$ cat src/rtl/fifo_if_pkg.sv
`default_nettype none
// ============================================================================
//  Module   : fifo_if_pkg
//  Purpose  : Constants and types shared by the ring-list FIFO, its writers
//             and the read-side stream master.
//  Contents : RD_LATENCY         - cycles from rd_en to rd_val/rd_data
//             DEFAULT_DATA_WIDTH - default FIFO word width
//             rd_state_t         - control state of the read master
//  Revision : 1.0 - initial release
// ============================================================================
package fifo_if_pkg;

    localparam int RD_LATENCY         = 1;
    localparam int DEFAULT_DATA_WIDTH = 8;

    // RUN     : backoff counter is zero, requests follow the request rule
    // BACKOFF : counting down idle cycles after an empty response
    typedef enum logic [0:0] {
        ST_RUN     = 1'b0,
        ST_BACKOFF = 1'b1
    } rd_state_t;

endpackage
`default_nettype wire

$ cat src/rtl/stream_out_buf.sv
`default_nettype none
// ============================================================================
//  Module   : stream_out_buf
//  Purpose  : Small ring buffer presenting captured FIFO words as a
//             valid/ready stream. No bypass: a pushed word is visible on the
//             next cycle at the earliest.
//  Ports    : clk, reset            - clock, synchronous active-high reset
//             push, push_data       - write one word (never issued when full)
//             m_ready               - downstream accept
//             m_valid, m_data       - oldest buffered word
//             occ                   - number of buffered words
//             pop                   - handshake this cycle (m_valid & m_ready)
//  Revision : 1.0 - initial release
// ============================================================================
module stream_out_buf #(
    parameter  int DATA_WIDTH = 8,
    parameter  int DEPTH      = 2,
    localparam int OCC_WIDTH  = $clog2(DEPTH + 1)
) (
    input  logic                  clk,
    input  logic                  reset,
    input  logic                  push,
    input  logic [DATA_WIDTH-1:0] push_data,
    input  logic                  m_ready,
    output logic                  m_valid,
    output logic [DATA_WIDTH-1:0] m_data,
    output logic [OCC_WIDTH-1:0]  occ,
    output logic                  pop
);

    localparam int PTR_WIDTH = (DEPTH > 1) ? $clog2(DEPTH) : 1;

    logic [DATA_WIDTH-1:0] r_mem [DEPTH];
    logic [PTR_WIDTH-1:0]  r_head;
    logic [PTR_WIDTH-1:0]  r_tail;
    logic [OCC_WIDTH-1:0]  r_occ;
    logic                  w_pop;

    // Pointers wrap explicitly so that non-power-of-two depths work.
    function automatic logic [PTR_WIDTH-1:0] next_ptr(input logic [PTR_WIDTH-1:0] ptr);
        return (ptr == PTR_WIDTH'(DEPTH - 1)) ? '0 : ptr + 1'b1;
    endfunction

    assign m_valid = (r_occ != '0);
    assign w_pop   = m_valid & m_ready;
    assign m_data  = r_mem[r_head];
    assign occ     = r_occ;
    assign pop     = w_pop;

    always_ff @(posedge clk) begin
        if (reset) begin
            r_head <= '0;
            r_tail <= '0;
            r_occ  <= '0;
        end else begin
            if (push) begin
                r_tail <= next_ptr(r_tail);
            end
            if (w_pop) begin
                r_head <= next_ptr(r_head);
            end
            case ({push, w_pop})
                2'b10:   r_occ <= r_occ + 1'b1;
                2'b01:   r_occ <= r_occ - 1'b1;
                default: r_occ <= r_occ;
            endcase
        end
    end

    // Storage carries no reset; contents are only observed while m_valid=1.
    always_ff @(posedge clk) begin
        if (push) begin
            r_mem[r_tail] <= push_data;
        end
    end

endmodule
`default_nettype wire

$ cat src/rtl/fifo_stream_reader.sv
`default_nettype none
// ============================================================================
//  Module   : fifo_stream_reader
//  Purpose  : Read-side master for the ring-list FIFO. Issues rd_en requests,
//             captures the one-cycle-later responses into stream_out_buf and
//             streams them downstream. Backs off POLL_GAP cycles after an
//             empty response before polling again.
//  Ports    : clk, reset      - clock, synchronous active-high reset
//             en              - allows new read requests
//             rd_en           - read request to the FIFO
//             rd_data, rd_val - FIFO response (valid only the cycle after rd_en)
//             m_valid, m_data, m_ready - downstream stream
//             word_cnt        - delivered words, wraps modulo 2^CNT_WIDTH
//  Revision : 1.0 - initial release
// ============================================================================
module fifo_stream_reader
    import fifo_if_pkg::*;
#(
    parameter int DATA_WIDTH = DEFAULT_DATA_WIDTH,
    parameter int BUF_DEPTH  = 2,
    parameter int POLL_GAP   = 4,
    parameter int CNT_WIDTH  = 16
) (
    input  logic                  clk,
    input  logic                  reset,
    input  logic                  en,
    output logic                  rd_en,
    input  logic [DATA_WIDTH-1:0] rd_data,
    input  logic                  rd_val,
    output logic                  m_valid,
    output logic [DATA_WIDTH-1:0] m_data,
    input  logic                  m_ready,
    output logic [CNT_WIDTH-1:0]  word_cnt
);

    localparam int OCC_WIDTH = $clog2(BUF_DEPTH + 1);
    localparam int SUM_WIDTH = OCC_WIDTH + 1;
    localparam int GAP_WIDTH = (POLL_GAP > 0) ? $clog2(POLL_GAP + 1) : 1;

    rd_state_t              r_state;
    rd_state_t              w_state_nxt;
    logic [GAP_WIDTH-1:0]   r_gap_cnt;
    logic [GAP_WIDTH-1:0]   w_gap_nxt;
    logic                   r_pend;
    logic [CNT_WIDTH-1:0]   r_word_cnt;

    logic                   w_push;
    logic                   w_empty_rsp;
    logic                   w_pop;
    logic                   w_space;
    logic [OCC_WIDTH-1:0]   w_occ;
    logic [SUM_WIDTH-1:0]   w_committed;

    // r_pend marks the single cycle (RD_LATENCY=1) in which rd_val/rd_data
    // are fresh; in every other cycle they are stale and ignored.
    assign w_push      = r_pend & rd_val;
    assign w_empty_rsp = r_pend & ~rd_val;

    // Words already buffered plus the one in flight, less the one leaving
    // this cycle. Keeping this below BUF_DEPTH means a push never meets a
    // full buffer. pop <= occ, so the sum never goes negative.
    assign w_committed = SUM_WIDTH'(w_occ) + SUM_WIDTH'(r_pend) - SUM_WIDTH'(w_pop);
    assign w_space     = (w_committed < SUM_WIDTH'(BUF_DEPTH));

    // An empty response in this cycle already counts as the start of the
    // backoff: no request is issued in the response cycle itself, which
    // spaces empty polls POLL_GAP+2 cycles apart.
    assign rd_en = ~reset & en & (r_state == ST_RUN) & ~w_empty_rsp & w_space;

    always_comb begin
        w_state_nxt = r_state;
        w_gap_nxt   = r_gap_cnt;
        case (r_state)
            ST_RUN: begin
                if (w_empty_rsp && (POLL_GAP > 0)) begin
                    w_state_nxt = ST_BACKOFF;
                    w_gap_nxt   = GAP_WIDTH'(POLL_GAP);
                end
            end
            ST_BACKOFF: begin
                w_gap_nxt = r_gap_cnt - 1'b1;
                if (r_gap_cnt == GAP_WIDTH'(1)) begin
                    w_state_nxt = ST_RUN;
                end
            end
            default: begin
                w_state_nxt = ST_RUN;
                w_gap_nxt   = '0;
            end
        endcase
    end

    always_ff @(posedge clk) begin
        if (reset) begin
            r_state    <= ST_RUN;
            r_gap_cnt  <= '0;
            r_pend     <= 1'b0;
            r_word_cnt <= '0;
        end else begin
            r_state   <= w_state_nxt;
            r_gap_cnt <= w_gap_nxt;
            r_pend    <= rd_en;
            if (w_pop) begin
                r_word_cnt <= r_word_cnt + 1'b1;
            end
        end
    end

    assign word_cnt = r_word_cnt;

    stream_out_buf #(
        .DATA_WIDTH (DATA_WIDTH),
        .DEPTH      (BUF_DEPTH)
    ) u_out_buf (
        .clk       (clk),
        .reset     (reset),
        .push      (w_push),
        .push_data (rd_data),
        .m_ready   (m_ready),
        .m_valid   (m_valid),
        .m_data    (m_data),
        .occ       (w_occ),
        .pop       (w_pop)
    );

endmodule
`default_nettype wire

$ cat config.mk
export PLATFORM = ihp-sg13g2
export DESIGN_NAME = fifo_stream_reader
export DESIGN_NICKNAME = d
export VERILOG_FILES = /design/src/rtl/fifo_if_pkg.sv /design/src/rtl/stream_out_buf.sv /design/src/rtl/fifo_stream_reader.sv
export SDC_FILE = /design/constraint.sdc
export NUM_CORES = 1
export LEC_CHECK = 0
export BUFFER_PORTS_ARGS = -buffer_cell sg13g2_buf_4
export CAP_MARGIN = 40
export CORE_ASPECT_RATIO = 1.75
export CORE_MARGIN = 30
export CORE_UTILIZATION = 45
export DETAILED_ROUTE_END_ITERATION = 12
export GPL_ROUTABILITY_DRIVEN = 0
export PLACE_DENSITY = 0.66
export SYNTH_ARGS = -nofsm -noshare
export SYNTH_HDL_FRONTEND = slang
export SYNTH_SLANG_ARGS = --single-unit
$ cat constraint.sdc
create_clock -name clk -period 1.8 [get_ports clk]
set_input_delay 0.27 -clock clk [delete_from_list [all_inputs] [get_ports clk]]
set_output_delay 0.27 -clock clk [all_outputs]
set_load 0.05 [all_outputs]
==> results of run 1 <==
==> layout make-up <==
class                   instances  area (um^2)
fillers                       436         3240
multi-input cells             125         1450
clock buffers                   9          131
clock inverters                 6         32.7
inverters                      10         54.4
flip-flops and latches         42         2060
tie cells                      42          305
repair buffers                 45          602
==> synthesized netlist by cell type, drive strengths merged <==
cell	instances
a21o	1
a21oi	10
and2	2
and3	1
buf	7
dfrbpq	42
inv	10
mux2	26
nand2	6
nand2b	3
nand3	5
nand3b	2
nand4	4
nor2	24
nor2b	5
nor3	6
nor4	5
o21ai	7
or2	1
or3	1
or4	2
tiehi	1
xnor2	12
xor2	2
==> flip-flops by register name, indices dropped and copies added (netlist names), named ones only <==
signal	cells
r_gap_cnt	3
r_pend	1
r_state	1
u_out_buf.occ	2
u_out_buf.r_head	1
u_out_buf.r_mem	16
u_out_buf.r_tail	1
word_cnt	16
==> where the power goes <==
part	switching (W)	internal [W]	total (W)
clock	0.000210	0.000194	0.000404
combinational	0.000151	0.000132	0.000283
sequential	0.0000316	0.00138	0.00141
==> metrics by stage <==
step	utilization, %	setup slack (ps)
after floorplan	-	510
after global placement	56.7	556
after detailed placement	56.7	536
after CTS	58.8	436
after global routing	58.8	340
final	58.8	462
==> layer usage <==
layer | share of wire, % | global-route usage (%) | vias up
Metal4 | 0.44 | 0 | 0
Metal5 | 0 | 0 | -
Metal2 | 59 | 10.9 | 599
Metal3 | 41 | 5.66 | 9
Metal1 | - | - | 807
==> how the worst min path moves through the flow <==
stage / from / slack [ps] / depth (start not counted) / to
after floorplan: r_gap_cnt[2]$_SDFFE_PP0P_ / 280 / 2 / r_gap_cnt[2]$_SDFFE_PP0P_
after global routing: en / 200 / 3 / r_pend$_SDFF_PP0_
final: en / 210 / 3 / r_pend$_SDFF_PP0_
after CTS: en / 200 / 3 / r_pend$_SDFF_PP0_
after detailed placement: u_out_buf.r_mem[0][0]$_DFFE_PP_ / 310 / 1 / u_out_buf.r_mem[0][0]$_DFFE_PP_
after global placement: word_cnt[15]$_SDFFE_PP0P_ / 300 / 2 / word_cnt[15]$_SDFFE_PP0P_
==> worst register-to-register path: stages, from the launching register on <==
cell	delay [ps]
sg13g2_dfrbpq_1	240
sg13g2_nand3_1	260
sg13g2_nor4_2	300
sg13g2_nand4_1	180
sg13g2_mux2_1	160
==> cells by family (layout without fill, tap and decap cells) <==
| group | count (synthesis) | after routing | synth area share (%) |
|---|---|---|---|
| AOI/OAI and AO/OA | 18 | 18 | 4.61 |
| xor gates and xnor gates | 14 | 14 | 5.62 |
| buffers and inverters | 17 | 70 | 2.91 |
| DFF | 42 | 42 | 56.9 |
| muxes | 26 | 26 | 13.0 |
| other | 1 | 42 | 0.201 |
| and+or+nand+nor | 67 | 67 | 16.8 |
==> summary.md, run 1 <==
| Metric | Value |
|---|---|
| Antenna violations before repair | `0` |
| Capture point of the worst reg-to-reg path | `word_cnt[14]$_SDFFE_PP0P_` |
| Kind of start point of the critical path | `flip-flop` |
| Yosys warning total | `1` |
| Nature of the critical path endpoint | `primary output` |
| Tap cell instance count | `0` |
| Synth Register Bits | `42` |
| Critical-path top delay cell | `sg13g2_dfrbpq_1` |
| Min cycle time layout | `1340 ps` |
| Class of the most critical hold timing path | `in2reg` |
| H-tree Lvls | `3` |
| Hold-fix buffers at CTS | `0` |
| Remaining antenna violation count after routing | `0` |
| Metal2 Routed Length | `3.60 mm` |
| Commonest non-fill, non-tap cells in the layout | `47 x sg13g2_buf_4, 42 x sg13g2_dfrbpq_1, 42 x sg13g2_tiehi, 26 x sg13g2_mux2_1, 24 x sg13g2_nor2_1` |
| Antenna diodes | `0` |
| First element of the critical path | `r_pend$_SDFF_PP0_` |
| Accumulated negative setup slack | `0 ps` |
| DR WL Metal3 | `2.51 mm` |
| Library cell occupying the most area in the post-synthesis netlist | `sg13g2_dfrbpq_1` |
| Most frequent standard cell in the layout excluding fill and tap cells | `sg13g2_buf_4` |
| Clock Sinks | `42` |
| Port bufs | `38` |
| Maximum number of pins on one net before global-route repair | `9` |
| Drt wl/cell | `22.0 um` |
| Cell total after placement | `264` |
| Count of non-filler cells in the finished layout | `279` |
| Count of cell instances traversed by the critical path | `4` |
| Number of optimization iterations in the first detailed-route pass | `4` |
| Die Ht | `179 um` |
| Cell area after placement | `0.00447 mm^2` |
| Number of buffers on the longest clock path | `2` |
| Power Dens Cells | `453 mW/mm^2` |
| Max transition margin | `79.9%` |
| Cell mode on critical path | `sg13g2_a21oi_1` |
| Static Leak | `224 nW` |
| Setup crit end | `rd_en` |
| Area of the die | `0.0228 mm^2` |
| Net count of the finished layout | `288` |
| Netlist area before placement | `0.00362 mm^2` |
| Total number of vias | `1415` |
| Longest individual stage delay on the worst path | `210 ps` |
| Unrepaired setup endpoints after global routing | `false` |
| Detailed-route wire length | `6.14 mm` |
| Worst hold-check slack | `214 ps` |
| Initial core utilization | `45.9%` |
| Residual overflow from global routing | `0` |
| Highest net fanout along the worst path | `5` |
| Clock transition at the registers of the reported paths | `50 ps` |
| Clock latency on the worst-skew pair | `230 ps` |
| Critical path required time | `1530 ps` |
| Total GRT Usage | `3.99%` |
| Initial DRC Count | `57` |
| Sequential share of the synthesized area | `56.9%` |
| Number of buffers added by the clock tree synthesis step | `9` |
| DIE WIDTH | `128 um` |
| Total length of routed Metal4 wires | `27 um` |
| Syn Inst Count | `185` |
| Signed area change from the synthesized netlist to the final layout | `28.0%` |
| Internal reg-to-reg setup slack | `570 ps` |
| Status | `finished clean` |
| Top achievable clock speed | `747 MHz` |
| Worst clock skew | `5.75 ps` |
| Worst reg2reg startpoint | `word_cnt[3]$_SDFFE_PP0P_` |
| First-pass GRT wire length | `9.76 mm` |
| Setup-violating endpoint count in the final report | `0` |
| CORE AREA | `0.00787 mm^2` |
| Setup fix buffers added after clock tree synthesis | `0` |
| Top-Level Pins | `39` |
| Share of cells above drive strength 1 | `17.2%` |
| Post-synthesis area per instance | `19.6 um^2` |
| Number of max-fanout violations in the final report | `0` |
| Final number of hold-violating endpoints | `0` |
| Total design power | `0.00210 W` |
| Post-detail-place hpwl | `4.94 mm` |
| Number of unique standard cell types used by synthesis | `25` |
| Crit path arrival time | `1070 ps` |
| Buf+Inv Stages, Crit Path | `1` |
| Peak supply drop | `2.03 mV` |
| R2R cell count | `4` |
| Worst path top cell family by delay | `compound AO/OA/AOI/OAI gates` |
| Worst slew pin tran | `504 ps` |
| Worst Path Class, Setup | `reg2out` |
| Residual DRC count | `0` |
| Vias per inst | `5.07` |
| Max-slew violation total from the final report | `0` |
| Post-cts repair resize count | `0` |
| Share of the synthesized area in the top cell type | `56.9%` |
| TritonCTS clock tree | `done` |
| Leading cell types by total area after synthesis | `sg13g2_dfrbpq_1 57%, sg13g2_mux2_1 13%, sg13g2_nor2_1 4.8%, sg13g2_xnor2_1 4.8%, sg13g2_a21oi_1 2.5%` |
| Fraction of the cycle the final worst path needs | `74.4%` |
| Post-Layout Inst Area | `0.00463 mm^2` |
| Clk root buf | `sg13g2_buf_4` |
| Via count of the first global-routing pass | `1513` |
| Number of max-cap violations | `0` |
| Ordered cell list for the critical path | `a21oi_1, nand4_1, a21oi_1, buf_4` |
| Std-Cell Rows | `31` |
Power figures use the tool's default switching activity.
==> run 2, diff against run 1 <==
clock period = 1.25 ns   (was 1.8 ns; I/O delays follow)
==> run 2 against run 1 <==
Effect of this change:
- sequential power up 44%
- global-route usage about the same
- first-iteration DRC count down 46%
- cell area up 2.0%
- worst hold slack worse by 89 ps
- critical path depth up 1
- sequential share of layout area down 0.66 points
- via count up 4.8%
- die area unchanged
- critical endpoint unchanged
- highest routed layer unchanged
==> summary.md, run 2 (same netlist as run 1, synthesis figures left out) <==
| Metric | Value |
|---|---|
| Capture point of the worst reg-to-reg path | `word_cnt[12]$_SDFFE_PP0P_` |
| Number of optimization iterations in the first detailed-route pass | `4` |
| H-tree Lvls | `3` |
| TritonCTS clock tree | `done` |
| First element of the critical path | `u_out_buf.occ[1]$_SDFFE_PP0P_` |
| Fillcell total | `429` |
| Ordered cell list for the critical path | `buf_2, o21ai_1, nand4_1, a21oi_2, buf_8` |
| Worst slew pin tran | `491 ps` |
| Post-Layout Inst Area | `0.00472 mm^2` |
| Kind of start point of the critical path | `flip-flop` |
| Cell total after placement | `269` |
| Total GRT Usage | `4.03%` |
| Clock Sinks | `42` |
| Number of max-cap violations | `0` |
| Unrepaired setup endpoints after global routing | `false` |
| Top achievable clock speed | `877 MHz` |
| Min cycle time layout | `1140 ps` |
| Port bufs | `38` |
| Hold Path Sink | `word_cnt[8]$_SDFFE_PP0P_` |
| Clock latency on the worst-skew pair | `230 ps` |
| Commonest non-fill, non-tap cells in the layout | `46 x sg13g2_buf_4, 42 x sg13g2_tiehi, 37 x sg13g2_dfrbpq_1, 26 x sg13g2_mux2_1, 24 x sg13g2_nor2_1` |
| Final number of hold-violating endpoints | `0` |
| Remaining antenna violation count after routing | `0` |
| Drt wl/cell | `21.8 um` |
| Initial core utilization | `45.9%` |
| First-pass GRT wire length | `9.73 mm` |
| Internal reg-to-reg setup slack | `150 ps` |
| Number of buffers added by the clock tree synthesis step | `9` |
| Number of buffers on the longest clock path | `2` |
| Accumulated negative setup slack | `0 ps` |
| Critical path required time | `1060 ps` |
| Most frequent standard cell in the layout excluding fill and tap cells | `sg13g2_buf_4` |
| Worst path top cell family by delay | `buffers and inverters` |
| Class of the most critical hold timing path | `in2reg` |
| Residual overflow from global routing | `0` |
| Share of total power in the clock network | `19.5%` |
| Critical-path top delay cell | `sg13g2_dfrbpq_1` |
| Worst clock skew | `4.09 ps` |
| Area of the die | `0.0228 mm^2` |
| Nature of the critical path endpoint | `primary output` |
| Hold Crit Start | `reset` |
| Via count of the first global-routing pass | `1532` |
| Setup-violating endpoint count in the final report | `0` |
| Initial DRC Count | `31` |
| Residual DRC count | `0` |
| Worst hold stages | `2` |
| CORE AREA | `0.00787 mm^2` |
| Antenna violations before repair | `0` |
| Maximum number of pins on one net before global-route repair | `9` |
| Power Dens Cells | `644 mW/mm^2` |
| Tap cell instance count | `0` |
| Clock transition at the registers of the reported paths | `50 ps` |
| Hold-fix buffers at CTS | `0` |
| Signed area change from the synthesized netlist to the final layout | `30.5%` |
| Net switching power of the design | `0.000569 W` |
| Highest net fanout along the worst path | `7` |
| Top-Level Pins | `39` |
| Worst Path Class, Setup | `reg2out` |
| Buf+Inv Stages, Crit Path | `2` |
| Fraction of the cycle the final worst path needs | `91.2%` |
| Std-Cell Rows | `31` |
| Static Leak | `219 nW` |
| Count of non-filler cells in the finished layout | `287` |
| Vias per inst | `5.17` |
| Worst hold-check slack | `125 ps` |
| Worst reg2reg startpoint | `word_cnt[7]$_SDFFE_PP0P_` |
| Switching portion of total power | `18.7%` |
| Total design power | `0.00304 W` |
| Status | `finished clean` |
| Net count of the finished layout | `295` |
| Detailed-route wire length | `6.25 mm` |
| R2R cell count | `5` |
| Combinational group share of total power | `13.7%` |
| Post-detail-place hpwl | `5.03 mm` |
| Max-slew violation total from the final report | `0` |
| Antenna diodes | `0` |
| Longest individual stage delay on the worst path | `190 ps` |
| Peak supply drop | `5.01 mV` |
| Internal Dissipation | `0.00247 W` |
| Crit path arrival time | `950 ps` |
| Die Ht | `179 um` |
| Total number of vias | `1483` |
| Sequential cell fraction of total power | `66.8%` |
| Number of max-fanout violations in the final report | `0` |
| Share of cells above drive strength 1 | `19.9%` |
| Clk root buf | `sg13g2_buf_4` |
| DIE WIDTH | `128 um` |
| Cell area after placement | `0.00451 mm^2` |
| Max transition margin | `80.4%` |
## run 2: stage by stage
step	util [%]	setup slack [ps]
after global placement	57.3	147
after detailed placement	57.3	138
after CTS	59.6	27.8
after global routing	60.0	22.0
after floorplan	-	13.6
final	60.0	110
## run 2: power by group through the flow
stage | Sequential (W) | Clock (W) | Combinational, W
2_1_floorplan | 0.00204 | 0 | 0.000273
3_3_place_gp | 0.00205 | 0 | 0.000413
3_5_place_dp | 0.00205 | 0 | 0.000415
4_1_cts | 0.00203 | 0.000611 | 0.000419
5_1_grt | 0.00204 | 0.000658 | 0.000451
6_report | 0.00203 | 0.000594 | 0.000415
## run 2: area by class of cell
cell class,instances,area [um^2],share of cell area [%]
flip-flops and latches,42,2070,43.8
tie cells,42,305,6.46
repair buffers,52,666,14.1
clock inverters,6,32.7,0.692
multi-input cells,125,1460,30.9
clock buffers,10,138,2.92
inverters,10,54.4,1.15
## run 2: how the worst max path moves through the flow
stage                                      endpoint  cells after the start
after CTS                                     rd_en                      5
final                                         rd_en                      5
after detailed placement                      rd_en                      6
after global routing                          rd_en                      5
after floorplan           word_cnt[14]$_SDFFE_PP0P_                      5
after global placement                        rd_en                      6
## run 2: what timing repair did
action / 4_1_cts / 5_1_grt
gates cloned: 0 / 0
setup buffers: 0 / 2
endpoints found under the setup margin: 1 / 1
pin swaps: 0 / 1
resized for setup: 1 / 3
## run 2: metal layers
layer / wire, um / global-route usage (%)
Metal4: 18 / 0
Metal3: 2620 / 6.11
Metal2: 3610 / 10.5
Metal5: 0 / 0
==> run 3, diff against run 2 <==
BUFFER_PORTS_ARGS = -buffer_cell sg13g2_buf_2   (was -buffer_cell sg13g2_buf_4)
==> run 3 against run 2 <==
Effect of this change:
- routed wire length is 1.0% higher
- fmax increased by 1.3%
- register-to-register slack about the same
==> summary.md, run 3 (same netlist as run 1, synthesis figures left out) <==
| Metric | Value |
|---|---|
| Capture point of the worst reg-to-reg path | `word_cnt[15]$_SDFFE_PP0P_` |
| Top-Level Pins | `39` |
| Peak supply drop | `3.25 mV` |
| Die Ht | `179 um` |
| DR WL Metal3 | `2.43 mm` |
| Critical path required time | `1060 ps` |
| CORE AREA | `0.00787 mm^2` |
| Signed area change from the synthesized netlist to the final layout | `24.7%` |
| Number of max-cap violations | `0` |
| Class of the most critical hold timing path | `in2reg` |
| Cell area after placement | `0.00431 mm^2` |
| Fillcell total | `450` |
| Max transition margin | `89.1%` |
| Worst slew pin tran | `273 ps` |
| Detailed-route wire length | `6.31 mm` |
| Power Dens Cells | `667 mW/mm^2` |
| Port bufs | `38` |
| Min cycle time layout | `1130 ps` |
| Std-Cell Rows | `31` |
| Number of max-fanout violations in the final report | `0` |
| Post-Layout Inst Area | `0.00451 mm^2` |
| Status | `finished clean` |
| Via count of the first global-routing pass | `1534` |
| DIE WIDTH | `128 um` |
| Most frequent standard cell in the layout excluding fill and tap cells | `sg13g2_tiehi` |
| Kind of start point of the critical path | `flip-flop` |
| Initial core utilization | `45.9%` |
| Worst clock skew | `6.59 ps` |
| Hold-fix buffers at CTS | `0` |
| Maximum number of pins on one net before global-route repair | `9` |
| Number of optimization iterations in the first detailed-route pass | `4` |
| Highest net fanout along the worst path | `5` |
| Worst reg2reg startpoint | `word_cnt[1]$_SDFFE_PP0P_` |
| Number of buffers added by the clock tree synthesis step | `9` |
| Static Leak | `226 nW` |
| Number of buffers on the longest clock path | `2` |
| Worst Path Class, Setup | `reg2out` |
| Highest routed layer | `Metal4` |
| Final number of hold-violating endpoints | `0` |
| Vias per inst | `5.07` |
| Setup crit end | `rd_en` |
| Setup-violating endpoint count in the final report | `0` |
| Area of the die | `0.0228 mm^2` |
| Antenna violations before repair | `0` |
| Residual DRC count | `0` |
| First-pass GRT wire length | `10.0 mm` |
| Antenna diodes | `0` |
| Clock transition at the registers of the reported paths | `50 ps` |
| Area taken by flip-flops and latches | `0.00207 mm^2` |
| Crit path arrival time | `940 ps` |
| Tap cell instance count | `0` |
| H-tree Lvls | `3` |
| Total number of vias | `1454` |
| Total GRT Usage | `4.16%` |
| Accumulated negative setup slack | `0 ps` |
| Total length of routed Metal4 wires | `47 um` |
| Clock Sinks | `42` |
| Commonest non-fill, non-tap cells in the layout | `42 x sg13g2_tiehi, 38 x sg13g2_buf_2, 37 x sg13g2_dfrbpq_1, 26 x sg13g2_mux2_1, 24 x sg13g2_nor2_1` |
| Remaining antenna violation count after routing | `0` |
| Internal reg-to-reg setup slack | `140 ps` |
| Top achievable clock speed | `889 MHz` |
| Net count of the finished layout | `295` |
| Multi-input gate area in the final layout | `0.00145 mm^2` |
| First element of the critical path | `r_pend$_SDFF_PP0_` |
| TritonCTS clock tree | `done` |
| Metal2 Routed Length | `3.84 mm` |
| Initial DRC Count | `72` |
| Post-detail-place hpwl | `4.94 mm` |
| Fraction of the cycle the final worst path needs | `90.0%` |
| Max-slew violation total from the final report | `0` |
| Share of cells above drive strength 1 | `19.2%` |
| Drt wl/cell | `22.0 um` |
| Clock latency on the worst-skew pair | `230 ps` |
| R2R cell count | `4` |
| Worst hold-check slack | `137 ps` |
| Unrepaired setup endpoints after global routing | `false` |
| Residual overflow from global routing | `0` |
| Clk root buf | `sg13g2_buf_4` |
| Nature of the critical path endpoint | `primary output` |
==> run 3: cell types whose count changed in the layout (fill, tap and decap cells not counted) <==
cell and delta:
sg13g2_buf_2 +36, sg13g2_buf_4 -37, sg13g2_a21oi_1 +1, sg13g2_a21oi_2 -1
sg13g2_buf_1 +1
==> run 3: through the flow <==
stage / total power, W / worst slack (ps) / cells / util [%]
final: 0.00301 / 125 / 287 / 57.3
after global placement: 0.00242 / 177 / 270 / 54.8
after detailed placement: 0.00243 / 159 / 270 / 54.8
after floorplan: 0.00231 / 13.6 / 226 / -
after CTS: 0.00304 / 53.3 / 286 / 57.0
after global routing: 0.00313 / 51.6 / 287 / 57.3
==> run 3: report_power, final <==
group	internal (W)	switching, W
registers	0.00199	0.0000455
clock network	0.000288	0.000319
logic	0.000156	0.000218
==> run 3: per-layer routing <==
metal | vias up | track usage, %
Metal5 | - | 0
Metal4 | 0 | 0
Metal3 | 11 | 5.41
Metal2 | 622 | 12.0
Metal1 | 821 | -
==> run 3: area by class of cell <==
type                       instances  area share [%]
clock inverter                     6           0.724
tie                               42            6.76
multi-input combinational        125            32.2
clock buffer                      10            3.06
timing repair buffer              52            10.3
inverter                          10            1.21
sequential                        42            45.8
==> run 3: how the worst min path moves through the flow <==
stage	end	from	slack, ps	cells past startpoint
2_1_floorplan	r_gap_cnt[2]$_SDFFE_PP0P_	r_gap_cnt[2]$_SDFFE_PP0P_	280	2
3_3_place_gp	r_gap_cnt[2]$_SDFFE_PP0P_	r_gap_cnt[2]$_SDFFE_PP0P_	300	2
3_5_place_dp	r_gap_cnt[2]$_SDFFE_PP0P_	r_gap_cnt[2]$_SDFFE_PP0P_	300	2
4_1_cts	u_out_buf.r_head$_SDFFE_PP0P_	reset	120	2
5_1_grt	u_out_buf.r_head$_SDFFE_PP0P_	reset	120	2
6_report	u_out_buf.r_head$_SDFFE_PP0P_	reset	140	2
==> run 3: critical path, stage by stage, from the launching register on <==
cell	delay [ps]
sg13g2_dfrbpq_1	210
sg13g2_o21ai_1	100
sg13g2_nand4_1	180
sg13g2_a21oi_2	110
sg13g2_buf_8	110
==> run 3: timing repair <==
action                                  4_1_cts  5_1_grt
endpoints found under the setup margin        0        1
setup buffers                                 0        1
resized for setup                             0        3
